[config.mk]
export PLATFORM = ihp-sg13g2
export DESIGN_NAME = reg_fifo_sync
export DESIGN_NICKNAME = d
export VERILOG_FILES = /design/src/rtl/reg_fifo_sync.sv
export SDC_FILE = /design/constraint.sdc
export NUM_CORES = 1
export LEC_CHECK = 0
export BUFFER_PORTS_ARGS = -buffer_cell sg13g2_buf_2
export CORE_ASPECT_RATIO = 0.9
export CORE_MARGIN = 18
export CORE_UTILIZATION = 55
export DETAILED_ROUTE_END_ITERATION = 10
export HOLD_SLACK_MARGIN = 0.08
export PLACE_DENSITY_LB_ADDON = 0.15
export SETUP_SLACK_MARGIN = 0.5
export SLEW_MARGIN = 20
export SYNTH_ARGS = -nofsm -noshare
export SYNTH_HDL_FRONTEND = slang
export SYNTH_SLANG_ARGS = --single-unit
[constraint.sdc]
create_clock -name clk -period 1.8 [get_ports clk]
set_input_delay 0.09 -clock clk [delete_from_list [all_inputs] [get_ports clk]]
set_output_delay 0.09 -clock clk [all_outputs]
set_load 0.01 [all_outputs]
[src/rtl/reg_fifo_sync.sv]
// Single-clock register-cell FIFO with occupancy count, threshold flags,
// synchronous flush and sticky overflow/underflow error flags.
module reg_fifo_sync #(
    parameter int N_BITS   = 32,
    parameter int DEPTH    = 8,
    parameter int AF_LEVEL = 6,
    parameter int AE_LEVEL = 2,
    parameter int CNT_W    = $clog2(DEPTH + 1)
) (
    input  logic              clk,
    input  logic              reset,
    input  logic              flush,
    input  logic              enable_put,
    input  logic [N_BITS-1:0] data_put,
    input  logic              enable_get,
    output logic [N_BITS-1:0] data_get,
    output logic              valid_get,
    output logic              full,
    output logic              empty,
    output logic              almost_full,
    output logic              almost_empty,
    output logic [CNT_W-1:0]  count,
    output logic              overflow,
    output logic              underflow
);

    localparam int PTR_W = (DEPTH > 1) ? $clog2(DEPTH) : 1;

    localparam logic [PTR_W-1:0] LAST_PTR = PTR_W'(DEPTH - 1);
    localparam logic [CNT_W-1:0] FULL_CNT = CNT_W'(DEPTH);
    localparam logic [CNT_W-1:0] AF_CNT   = CNT_W'(AF_LEVEL);
    localparam logic [CNT_W-1:0] AE_CNT   = CNT_W'(AE_LEVEL);

    logic [N_BITS-1:0] cells [DEPTH];
    logic [PTR_W-1:0]  wr_ptr;
    logic [PTR_W-1:0]  rd_ptr;
    logic              put_ok;
    logic              get_ok;
    logic [CNT_W-1:0]  count_nxt;

    // Explicit wrap compare keeps non-power-of-two depths legal.
    function automatic logic [PTR_W-1:0] next_ptr(input logic [PTR_W-1:0] p);
        return (p == LAST_PTR) ? '0 : p + 1'b1;
    endfunction

    assign put_ok = enable_put && !full;
    assign get_ok = enable_get && !empty;

    always_comb begin
        count_nxt = count;
        case ({put_ok, get_ok})
            2'b10:   count_nxt = count + 1'b1;
            2'b01:   count_nxt = count - 1'b1;
            default: count_nxt = count;
        endcase
    end

    always_ff @(posedge clk) begin
        if (reset) begin
            for (int i = 0; i < DEPTH; i++) begin
                cells[i] <= '0;
            end
            wr_ptr       <= '0;
            rd_ptr       <= '0;
            count        <= '0;
            data_get     <= '0;
            valid_get    <= 1'b0;
            full         <= 1'b0;
            empty        <= 1'b1;
            almost_full  <= 1'b0;
            almost_empty <= 1'b1;
            overflow     <= 1'b0;
            underflow    <= 1'b0;
        end else if (flush) begin
            // Storage, data_get and error flags are left as they are.
            wr_ptr       <= '0;
            rd_ptr       <= '0;
            count        <= '0;
            valid_get    <= 1'b0;
            full         <= 1'b0;
            empty        <= 1'b1;
            almost_full  <= (AF_CNT == '0);
            almost_empty <= 1'b1;
        end else begin
            if (put_ok) begin
                cells[wr_ptr] <= data_put;
                wr_ptr        <= next_ptr(wr_ptr);
            end
            if (get_ok) begin
                data_get <= cells[rd_ptr];
                rd_ptr   <= next_ptr(rd_ptr);
            end
            valid_get    <= get_ok;
            count        <= count_nxt;
            full         <= (count_nxt == FULL_CNT);
            empty        <= (count_nxt == '0);
            almost_full  <= (count_nxt >= AF_CNT);
            almost_empty <= (count_nxt <= AE_CNT);
            overflow     <= overflow  | (enable_put && full);
            underflow    <= underflow | (enable_get && empty);
        end
    end

endmodule

==> results of run 1 <==
==> synth_stat cells <==
cell type / n / area [µm²]
sg13g2_nor2b_2: 1 / 12.7
sg13g2_mux4_1: 64 / 2440
sg13g2_nor3_1: 2 / 18.1
sg13g2_nand3b_1: 2 / 25.4
sg13g2_nand2_2: 15 / 163
sg13g2_and4_1: 1 / 14.5
sg13g2_xor2_1: 5 / 72.6
sg13g2_nand3_1: 5 / 45.4
sg13g2_or2_1: 2 / 18.1
sg13g2_nor2_2: 1 / 10.9
sg13g2_inv_1: 2 / 10.9
sg13g2_a221oi_1: 3 / 43.5
sg13g2_nand4_1: 1 / 10.9
sg13g2_nor2_1: 29 / 210
sg13g2_nor4_1: 1 / 10.9
sg13g2_mux2_1: 1 / 18.1
sg13g2_dfrbpq_1: 305 / 14900
sg13g2_nand2b_1: 51 / 463
sg13g2_a21oi_1: 68 / 617
sg13g2_and2_1: 1 / 9.07
sg13g2_nor3_2: 2 / 32.7
sg13g2_xnor2_1: 6 / 87.1
sg13g2_tiehi: 1 / 7.26
sg13g2_buf_8: 37 / 873
sg13g2_nand2_1: 455 / 3300
sg13g2_buf_2: 35 / 318
sg13g2_a22oi_1: 2 / 21.7
sg13g2_a21o_1: 1 / 12.7
sg13g2_nor2b_1: 37 / 336
sg13g2_o21ai_1: 292 / 2650
sg13g2_buf_1: 58 / 421
sg13g2_buf_4: 32 / 464
==> sequential cells by signal, summed over array words and instances, names as in the netlist <==
signal	cells
data_get	32
almost_full	1
almost_empty	1
cells	256
rd_ptr	3
count	4
full	1
valid_get	1
underflow	1
empty	1
overflow	1
wr_ptr	3
==> timing repair <==
action | CTS | global route
hold buffers | 37 | 0
setup buffers | 2 | 4
endpoints found under the setup margin | 198 | 231
cloned | 0 | 0
pin swaps | 2 | 3
endpoints found under the hold margin | 259 | 0
resized for setup | 31 | 73
==> worst paths after layout <==
path	startpoint	slack, ns	end	depth (start not counted)
setup reg to reg	full	0.51	cells[5][19]	9
hold / removal	enable_get	0.10	valid_get	4
hold reg to reg	overflow	0.29	overflow	2
setup / recovery	full	0.51	cells[5][19]	9
==> worst register-to-register path, stage by stage (launching register included) <==
cell             delay (ns)
sg13g2_dfrbpq_2        0.19
sg13g2_nor2b_2         0.13
sg13g2_nand3_1         0.13
sg13g2_buf_4           0.12
sg13g2_buf_1           0.08
sg13g2_nor2_2          0.13
sg13g2_buf_4           0.15
sg13g2_buf_2           0.12
sg13g2_nand2_1         0.07
sg13g2_o21ai_1         0.04
==> per-layer routing <==
| metal | part of all wire | GRT usage | vias to the layer above |
|---|---|---|---|
| Metal1 | - | - | 6110 |
| Metal2 | 0.55 | 0.238 | 5038 |
| Metal3 | 0.42 | 0.151 | 189 |
| Metal4 | 0.024 | 0.00221 | 2 |
| Metal5 | 0.00012 | 0 | - |
==> stage by stage <==
| stage | hold WS, ns | worst slack (ns) |
|---|---|---|
| final | 0.104 | 0.506 |
| after global routing | 0.0820 | 0.427 |
| after CTS | 0.0966 | 0.481 |
| after detailed placement | 0.271 | 0.329 |
| after global placement | 0.267 | 0.412 |
| after floorplan | 0.201 | 0.720 |
==> layout by cell type (no fill, tap or decap) <==
cell,n
sg13g2_tiehi,305
sg13g2_nor2b_1,36
sg13g2_nor2_2,6
sg13g2_dlygate4sd3_1,37
sg13g2_nand4_1,1
sg13g2_buf_8,23
sg13g2_o21ai_1,292
sg13g2_nand3_1,5
sg13g2_nand2b_1,50
sg13g2_mux2_1,1
sg13g2_a221oi_1,3
sg13g2_buf_1,124
sg13g2_and4_1,1
sg13g2_a21oi_2,2
sg13g2_a21oi_1,66
sg13g2_dfrbpq_2,2
sg13g2_xor2_1,5
sg13g2_and2_1,1
sg13g2_nor3_2,2
sg13g2_nor4_2,1
sg13g2_dfrbpq_1,303
sg13g2_buf_2,121
sg13g2_nand2_1,455
sg13g2_nor3_1,2
sg13g2_nand2_2,15
sg13g2_a21o_1,1
sg13g2_nor2_1,24
sg13g2_mux4_1,64
sg13g2_nand2b_2,1
sg13g2_xnor2_1,6
sg13g2_buf_16,41
sg13g2_nor2b_2,2
sg13g2_a22oi_1,2
sg13g2_or2_1,2
sg13g2_nand3b_1,2
sg13g2_inv_1,3
sg13g2_buf_4,27
==> power by group <==
| part | internal (mW) | switching (mW) |
|---|---|---|
| sequential | 9.29 | 0.0332 |
| clock | 3.67 | 1.96 |
| combinational | 0.265 | 0.340 |
==> cell type report <==
| type | instances | area (µm²) |
|---|---|---|
| repair buffers | 323 | 3320 |
| fillers | 2360 | 16700 |
| tie cells | 305 | 2210 |
| multi-input cells | 1048 | 10700 |
| flip-flops and latches | 305 | 14900 |
| clock inverters | 1 | 5.44 |
| inverters | 2 | 10.9 |
| clock buffers | 50 | 2070 |
==> cells by family after synthesis <==
| logic type | Yosys count | share of synthesized area |
|---|---|---|
| AOI/OAI and AO/OA | 366 | 0.121 |
| xor gates and xnor gates | 11 | 0.00577 |
| buffers and inverters | 164 | 0.0754 |
| DFF | 305 | 0.540 |
| muxes | 65 | 0.0888 |
| other | 1 | 0.000262 |
| and+or+nand+nor | 606 | 0.169 |
==> metrics.txt, run 1 <==
Fin. Hold Viols=0; register bit count reported by yosys=around 300; cell chosen for the clock root=sg13g2_buf_8; number of buffers inserted during clock tree synthesis=48; remaining global-route overflow=0; Highest Clock Rate=773 MHz; startpoint type of the worst setup path=register; critical path arrival=1.47 ns; number of cells in the design after placement=1940; list of cells traversed by the critical path=nor2b_2, nand3_1, buf_4, buf_1, nor2_2, buf_4, buf_2, nand2_1, o21ai_1; clock network latency to the later pin of the worst-skew pair=0.31 ns; boundary pin count=80; vias in the first global route=11800; standard cell with the maximum stage delay on the critical path=sg13g2_dfrbpq_2; number of failing setup endpoints in the final timing report=0; die outline height=249 µm; Row Count=56; count of placed standard cells in the final layout, fillers left out=2034; synthesized area=roughly 0.028 mm²; number of port buffers=79; Clock transition at path regs=0.03 ns; fraction of the yosys area taken by sequential cells=0.540; count of buffer and inverter cells on the critical path=4; ratio of final minimum period to clock period=0.719; cell count after synthesis=1518; number of max-fanout violations in the final report=0; run status=completed; final routed wirelength across all metal layers=49900 µm; Mapped Avg Cell Area=18.2 µm²; largest driver fanout on the critical path=8; share of post-route cells with drive strength above 1=0.119; distinct cell type count of the synthesized netlist=32; Ys Warns=1; vias per cell=5.57; core outline area=around 0.050 mm²; area growth from synthesis to layout=20.2%; average detailed-routed wire length per instance=24.5 µm; Total GRT Usage=0.0958; gp weighted congestion=0.459; maximum number of pins on one net before global-route repair=9; static leakage=1250 nW; Metal3 routed WL=21100 µm; initial antenna violation count=0; sum of routed wire segments on Metal2=27600 µm; Vias=11300; global-route wire length before repair=between 70000 and 80000 µm; Nets=2070; areal power density over the cells=468 mW/mm²; count of maximum capacitance violations=0; Worst EP required=1.97 ns; IR Drop Worst-Case VDD=~22 mV; Slew @ Worst Pin=0.272 ns; cell area after layout=0.0333 mm²; most numerous cell on the critical path=sg13g2_buf_4; highest cell delay on the worst timing path=approximately 0.19 ns; RSZ-0062 raised after global routing=yes; Detailed Route Iter0 Violations=596; crit-path leading delay family=buffers and inverters; sink count of the clock tree=approximately 300; overall power after layout=15.6 mW; type of element capturing the critical path=register; H-tree depth=3; floorplan die area=0.0678 mm²; post-detailed-route DRC marker count=0; accumulated negative setup slack=0 ns; TritonCTS clock tree=done; buffer depth of the longest clock path=3; post-route minimum period=1.29 ns; cell area after placement=0.0301 mm²; worst min-delay path category=in2reg; First-pass DRT Iterations=4; well tap count=0; Metal4 wire length=1190 µm; number of pins with negative max-slew slack in the final report=0; detailed placer's ending HPWL=37700 µm; Fin Clk Skew=0.00658 ns; worst slew margin relative to its limit=0.892; number of nets still failing antenna checks after routing=0; Ant. Diodes=0; effective utilization at floorplan=0.554; startpoint-to-endpoint class of the critical path=reg2reg; share of the core filled with cells=0.665; Horiz. Die Dim=272 µm
Note: power is estimated with default switching activity, not from simulation.
==> inputs of run 2 (changes only) <==
clock period = 1.3 ns   (was 1.8 ns; I/O delays follow)
==> run 2 against run 1 <==
  * Global-route usage rose by 0.98 points
  * Highest routed layer unchanged
  * Critical endpoint is now cells[3][0]
  * Register-to-register slack worse by 0.45 ns
  * Setup slack got worse by 0.45 ns
==> metrics.txt, run 2 (synthesis results as in run 1) <==
run status=completed; clock network latency to the later pin of the worst-skew pair=~0.31 ns; Fin. Hold Viols=0; sum of routed wire segments on Metal2=roughly 33000 µm; Ant. Diodes=0; ratio of final minimum period to clock period=0.957; number of nets still failing antenna checks after routing=0; standard cell with the maximum stage delay on the critical path=sg13g2_dfrbpq_2; number of buffers inserted during clock tree synthesis=48; area growth from synthesis to layout=41.3%; hold path start=enable_put; R2R Path Start=full; TritonCTS clock tree=done; number of max-fanout violations in the final report=0; vias per cell=5.85; share of the core filled with cells=0.782; boundary pin count=80; endpoint with the worst hold slack=wr_ptr[2]; H-tree depth=3; detailed placer's ending HPWL=37700 µm; worst slew margin relative to its limit=0.899; global-route wire length before repair=roughly 86000 µm; count of maximum capacitance violations=0; count of placed standard cells in the final layout, fillers left out=2142; largest registers=cells (256), data_get (32), count (4); average detailed-routed wire length per instance=28.0 µm; leading cell type in the layout, fill and taps excluded=sg13g2_tiehi; final routed wirelength across all metal layers=60000 µm; number of failing setup endpoints in the final timing report=0; largest reg by FF count=cells; Clock transition at path regs=0.03 ns; worst r2r path cells=8; vias in the first global route=12500; Metal3 routed WL=24100 µm; effective utilization at floorplan=0.554; maximum number of pins on one net before global-route repair=9; startpoint-to-endpoint class of the critical path=reg2reg; cell area after placement=0.0314 mm²; worst slack after detailed placement=0.00817 ns; leading cell types in the layout, fill and taps excluded=305 x sg13g2_tiehi, 297 x sg13g2_dfrbpq_1, 292 x sg13g2_o21ai_1; Highest Clock Rate=804 MHz; crit-path leading delay family=buffers and inverters; post-route minimum period=about 1.2 ns; number of pins with negative max-slew slack in the final report=0; final-layout worst hold slack=around 0.12 ns; number of cells on the worst hold path=5; R2R Path End=cells[3][0]; static leakage=1090 nW; First-pass DRT Iterations=4; buffer depth of the longest clock path=3; core outline area=0.0500 mm²; largest driver fanout on the critical path=8; highest cell delay on the worst timing path=0.19 ns; flip-flop count of the largest register, all copies and words added=approximately 260; remaining global-route overflow=0; accumulated negative setup slack=0 ns; die outline height=about 250 µm; floorplan die area=0.0678 mm²; Row Count=56; RSZ-0062 raised after global routing=yes; critical path arrival=1.39 ns; most numerous cell on the critical path=sg13g2_buf_2; number of cells in the design after placement=1972; sink count of the clock tree=305; cell chosen for the clock root=sg13g2_buf_8; Worst Setup Slack, final=approximately 0.056 ns; number of port buffers=79; well tap count=0; startpoint type of the worst setup path=register; Worst EP required=1.45 ns; Detailed Route Iter0 Violations=around 790; fillcell total=1790; cell area after layout=between 0.03 and 0.04 mm²; highest layer used for signal routing=Metal5; areal power density over the cells=560 mW/mm²; initial antenna violation count=0; Nets=2178; gp weighted congestion=approximately 0.5; list of cells traversed by the critical path=nor2b_2, nand3b_1, buf_2, nor2_2, buf_4, buf_2, nand2_1, o21ai_1; post-detailed-route DRC marker count=0; Metal4 wire length=2570 µm; Vias=~13000; IR Drop Worst-Case VDD=between 10 and 15 mV; share of post-route cells with drive strength above 1=0.297; Horiz. Die Dim=approximately 270 µm; Slew @ Worst Pin=0.253 ns; type of element capturing the critical path=register; worst min-delay path category=in2reg; Fin Clk Skew=0.00631 ns; overall power after layout=21.9 mW; count of buffer and inverter cells on the critical path=3; reg-to-reg setup timing slack=0.06 ns; Total GRT Usage=0.106
[run 2: changes by cell type in the layout (fill, tap and decap cells not counted), sizes merged]
cell | previous run | this run
buf | 336 | 446
dlygate4sd3 | 37 | 35
[run 2: worst register-to-register path: cells and delay by family, from the launching register on]
kind / cells / stage delay, ns
simple gates: 4 / 0.36
compound gates: 1 / 0.09
flops: 1 / 0.19
buf+inv: 3 / 0.43
[run 2: area by class of cell]
class	count	area (µm²)	share of cell area
timing repair buffer	431	8140	0.208
clock inverter	1	5.44	0.000139
clock buffer	50	2070	0.0530
multi-input combinational	1048	11700	0.299
inverter	2	10.9	0.000278
sequential	305	15000	0.382
tie	305	2210	0.0566
[run 2: worst max-delay path by stage]
stage | start | to | slack (ns) | cells after the start
global route | full | cells[4][13] | -0.02 | 8
global placement | full | cells[1][27] | 0.09 | 8
CTS | full | cells[4][16] | 0.16 | 8
finish | full | cells[3][0] | 0.06 | 8
floorplan | full | cells[5][23] | 0.27 | 8
detailed placement | full | cells[1][27] | 0.008 | 8
[run 2: repair_timing]
action,4_1_cts,5_1_grt
cloned,0,0
endpoints found under the setup margin,305,307
gates resized for setup,317,192
setup buffers,51,33
pin swaps,19,38
hold buffers,34,1
endpoints found under the hold margin,259,8
[run 2: routing by layer]
metal	vias to the layer above	track usage
Metal2	5796	0.267
Metal3	360	0.163
Metal4	4	0.00240
Metal1	6365	-
Metal5	-	0
[run 2: where the power goes]
group | total (mW) | switching (mW) | internal, mW
clock network | 7.84 | 2.76 | 5.08
logic | 1.16 | 0.586 | 0.574
registers | 12.9 | 0.0518 | 12.9
total | 21.9 | 3.40 | 18.5
==> inputs of run 3 (changes only) <==
ABC_AREA = 1   (was not set)
==> run 3 against run 2 <==
  * Combinational power is 8% higher
  * Final area is 5.0% lower
  * Synthesized cell count is 0.53% higher
  * First-iteration DRC count is 5.0% higher
  * Final cell count is 0.37% higher
  * Largest power group unchanged
==> metrics.txt, run 3 <==
remaining global-route overflow=0; H-tree depth=3; Worst EP required=roughly 1.5 ns; fraction of the yosys area taken by sequential cells=0.578; Slew @ Worst Pin=0.266 ns; run status=completed; number of port buffers=79; IR Drop Worst-Case VDD=9.92 mV; average detailed-routed wire length per instance=~30 µm; synthesized area=0.0258 mm²; top cell types by occurrence after synthesis=305 x sg13g2_dfrbpq_1, 291 x sg13g2_nand2_1, 273 x sg13g2_o21ai_1, 149 x sg13g2_nand3_1, 118 x sg13g2_nand2b_1; number of failing setup endpoints in the final timing report=0; post-detailed-route DRC marker count=0; number of cells in the design after placement=around 2000; overall power after layout=22.0 mW; register bit count reported by yosys=305; number of nets still failing antenna checks after routing=0; sum of routed wire segments on Metal2=33500 µm; startpoint type of the worst setup path=register; Highest Clock Rate=838 MHz; static leakage=slightly below 1000 nW; fillcell total=between 1500 and 2000; largest reg by FF count=cells; Detailed Route Iter0 Violations=834; boundary pin count=80; Metal3 routed WL=26800 µm; clock network latency to the later pin of the worst-skew pair=0.31 ns; ratio of final minimum period to clock period=0.918; Clock transition at path regs=0.03 ns; top post-synthesis cells by area=sg13g2_dfrbpq_1 58%, sg13g2_o21ai_1 9.6%, sg13g2_nand2_1 8.2%, sg13g2_nand3_1 5.2%, sg13g2_nand2b_1 4.1%; well tap count=0; Worst Setup Slack, final=0.107 ns; sink count of the clock tree=305; most repeated cell in the gate-level netlist after synthesis=sg13g2_dfrbpq_1; accumulated negative setup slack=0 ns; worst r2r path cells=11; leading cell type in the layout, fill and taps excluded=sg13g2_tiehi; crit-path leading delay family=simple AND/OR/NAND/NOR gates; cell count after synthesis=roughly 1500; areal power density over the cells=592 mW/mm²; post-route minimum period=1.19 ns; type of element capturing the critical path=register; Row Count=54; Ys Warns=1; core outline area=0.0465 mm²; vias per cell=5.95; final-layout worst hold slack=0.0928 ns; count of maximum capacitance violations=0; area growth from synthesis to layout=43.7%; Vias=roughly 13000; TritonCTS clock tree=done; number of max-fanout violations in the final report=0; largest registers=cells (256), data_get (32), count (4); cell area after layout=0.0371 mm²; Sequential Area=0.0150 mm²; Total GRT Usage=0.125; vias in the first global route=12800; share of post-route cells with drive strength above 1=0.317; area occupied by multi-input gates=slightly above 0.01 mm²; worst min-delay path category=in2reg; library cell with the largest summed area after synthesis=sg13g2_dfrbpq_1; maximum number of pins on one net before global-route repair=9; number of buffers inserted during clock tree synthesis=48; initial antenna violation count=0; Fin Clk Skew=0.00609 ns; Horiz. Die Dim=approximately 260 µm; detailed placer's ending HPWL=41100 µm; largest driver fanout on the critical path=8; count of placed standard cells in the final layout, fillers left out=2150; Synth top area share=0.578; Nets=2186; critical path arrival=1.37 ns; RSZ-0062 raised after global routing=yes; share of the core filled with cells=0.798; final routed wirelength across all metal layers=64400 µm; count of cell instances traversed by the critical path=11; Ant. Diodes=0; worst slew margin relative to its limit=0.894; buffer depth of the longest clock path=3; worst slack after detailed placement=0.00578 ns; gp weighted congestion=0.473; cell chosen for the clock root=sg13g2_buf_8; die outline height=242 µm; Fin. Hold Viols=0; effective utilization at floorplan=0.555; Metal4 wire length=around 4000 µm; list of cells traversed by the critical path=inv_2, nand2_2, nor2_2, nand2_2, buf_1, nor2b_2, nor2_2, buf_8, buf_16, nand2_2, o21ai_1; leading cell types in the layout, fill and taps excluded=305 x sg13g2_tiehi, 299 x sg13g2_dfrbpq_1, 273 x sg13g2_o21ai_1; number of pins with negative max-slew slack in the final report=0; global-route wire length before repair=93600 µm; number of cells on the worst hold path=5; cell area after placement=~0.030 mm²; standard cell with the maximum stage delay on the critical path=sg13g2_dfrbpq_2; highest cell delay on the worst timing path=0.18 ns; distinct cell type count of the synthesized netlist=25; count of buffer and inverter cells on the critical path=4; Mapped Avg Cell Area=16.9 µm²; startpoint-to-endpoint class of the critical path=reg2reg; floorplan die area=around 0.064 mm²; flip-flop count of the largest register, all copies and words added=~260; First-pass DRT Iterations=5; most common flop cell mapped by yosys=sg13g2_dfrbpq_1; most numerous cell on the critical path=sg13g2_nand2_2
==> run 3: changes by cell type after synthesis, sizes merged, moves of 8 or more <==
cell	delta
buf	-58
nand2	-123
nand3	+144
o21ai	-19
nor2b	-27
inv	+62
nor2	+8
mux4	-64
nand2b	+67
a21oi	+12
a22oi	+19
==> run 3: worst register-to-register path, delay by kind of cell, from the launching register on <==
family                 cells  stage delay [ns]
DFF                        1             0.18
AOI/OAI and AO/OA          1             0.07
buffers and inverters      4             0.34
and+or+nand+nor            6             0.48
==> run 3: cells by family after synthesis <==
| group | count (synthesis) | share of synthesized area |
|---|---|---|
| AOI/OAI and AO/OA | 378 | 0.135 |
| xor gates and xnor gates | 2 | 0.00112 |
| buffers and inverters | 168 | 0.0659 |
| DFF | 305 | 0.578 |
| other | 1 | 0.000281 |
| and+or+nand+nor | 672 | 0.220 |
==> run 3: path summary, 6_finish.rpt <==
| kind | endpoint | slack [ns] | from |
|---|---|---|---|
| setup / recovery | cells[0][24] | 0.11 | full |
| hold / removal | wr_ptr[1] | 0.09 | enable_put |
| hold reg to reg | cells[1][28] | 0.28 | cells[1][28] |
| setup reg to reg | cells[0][24] | 0.11 | full |
==> run 3: metal layers <==
| metal | up-vias | GRT usage | part of all wire |
|---|---|---|---|
| Metal1 | 6294 | - | - |
| Metal2 | 5940 | 0.311 | 0.52 |
| Metal3 | 546 | 0.196 | 0.42 |
| Metal4 | 2 | 0.00688 | 0.063 |
| Metal5 | - | 0 | 0.00039 |
==> run 3: power by group <==
part           total (mW)  internal, mW  switching [mW]
sequential           12.9          12.8          0.0417
clock                7.87          5.08            2.80
combinational        1.25         0.598           0.656
total                22.0          18.5            3.49
==> run 3: repair_timing <==
action                                  in CTS  in global routing
endpoints found under the setup margin     301                301
hold buffers                                13                  2
setup buffers                               85                 28
resized for setup                          341                 99
pin swaps                                   74                 73
endpoints found under the hold margin       63                  2
==> run 3: area by class of cell <==
class                           instances  area share
Sequential cell                       305       0.403
Multi-Input combinational cell       1052       0.273
Timing Repair Buffer                  373       0.195
Tie cell                              305      0.0596
Clock buffer                           50      0.0558
Inverter                               64      0.0136
Clock inverter                          1    0.000147
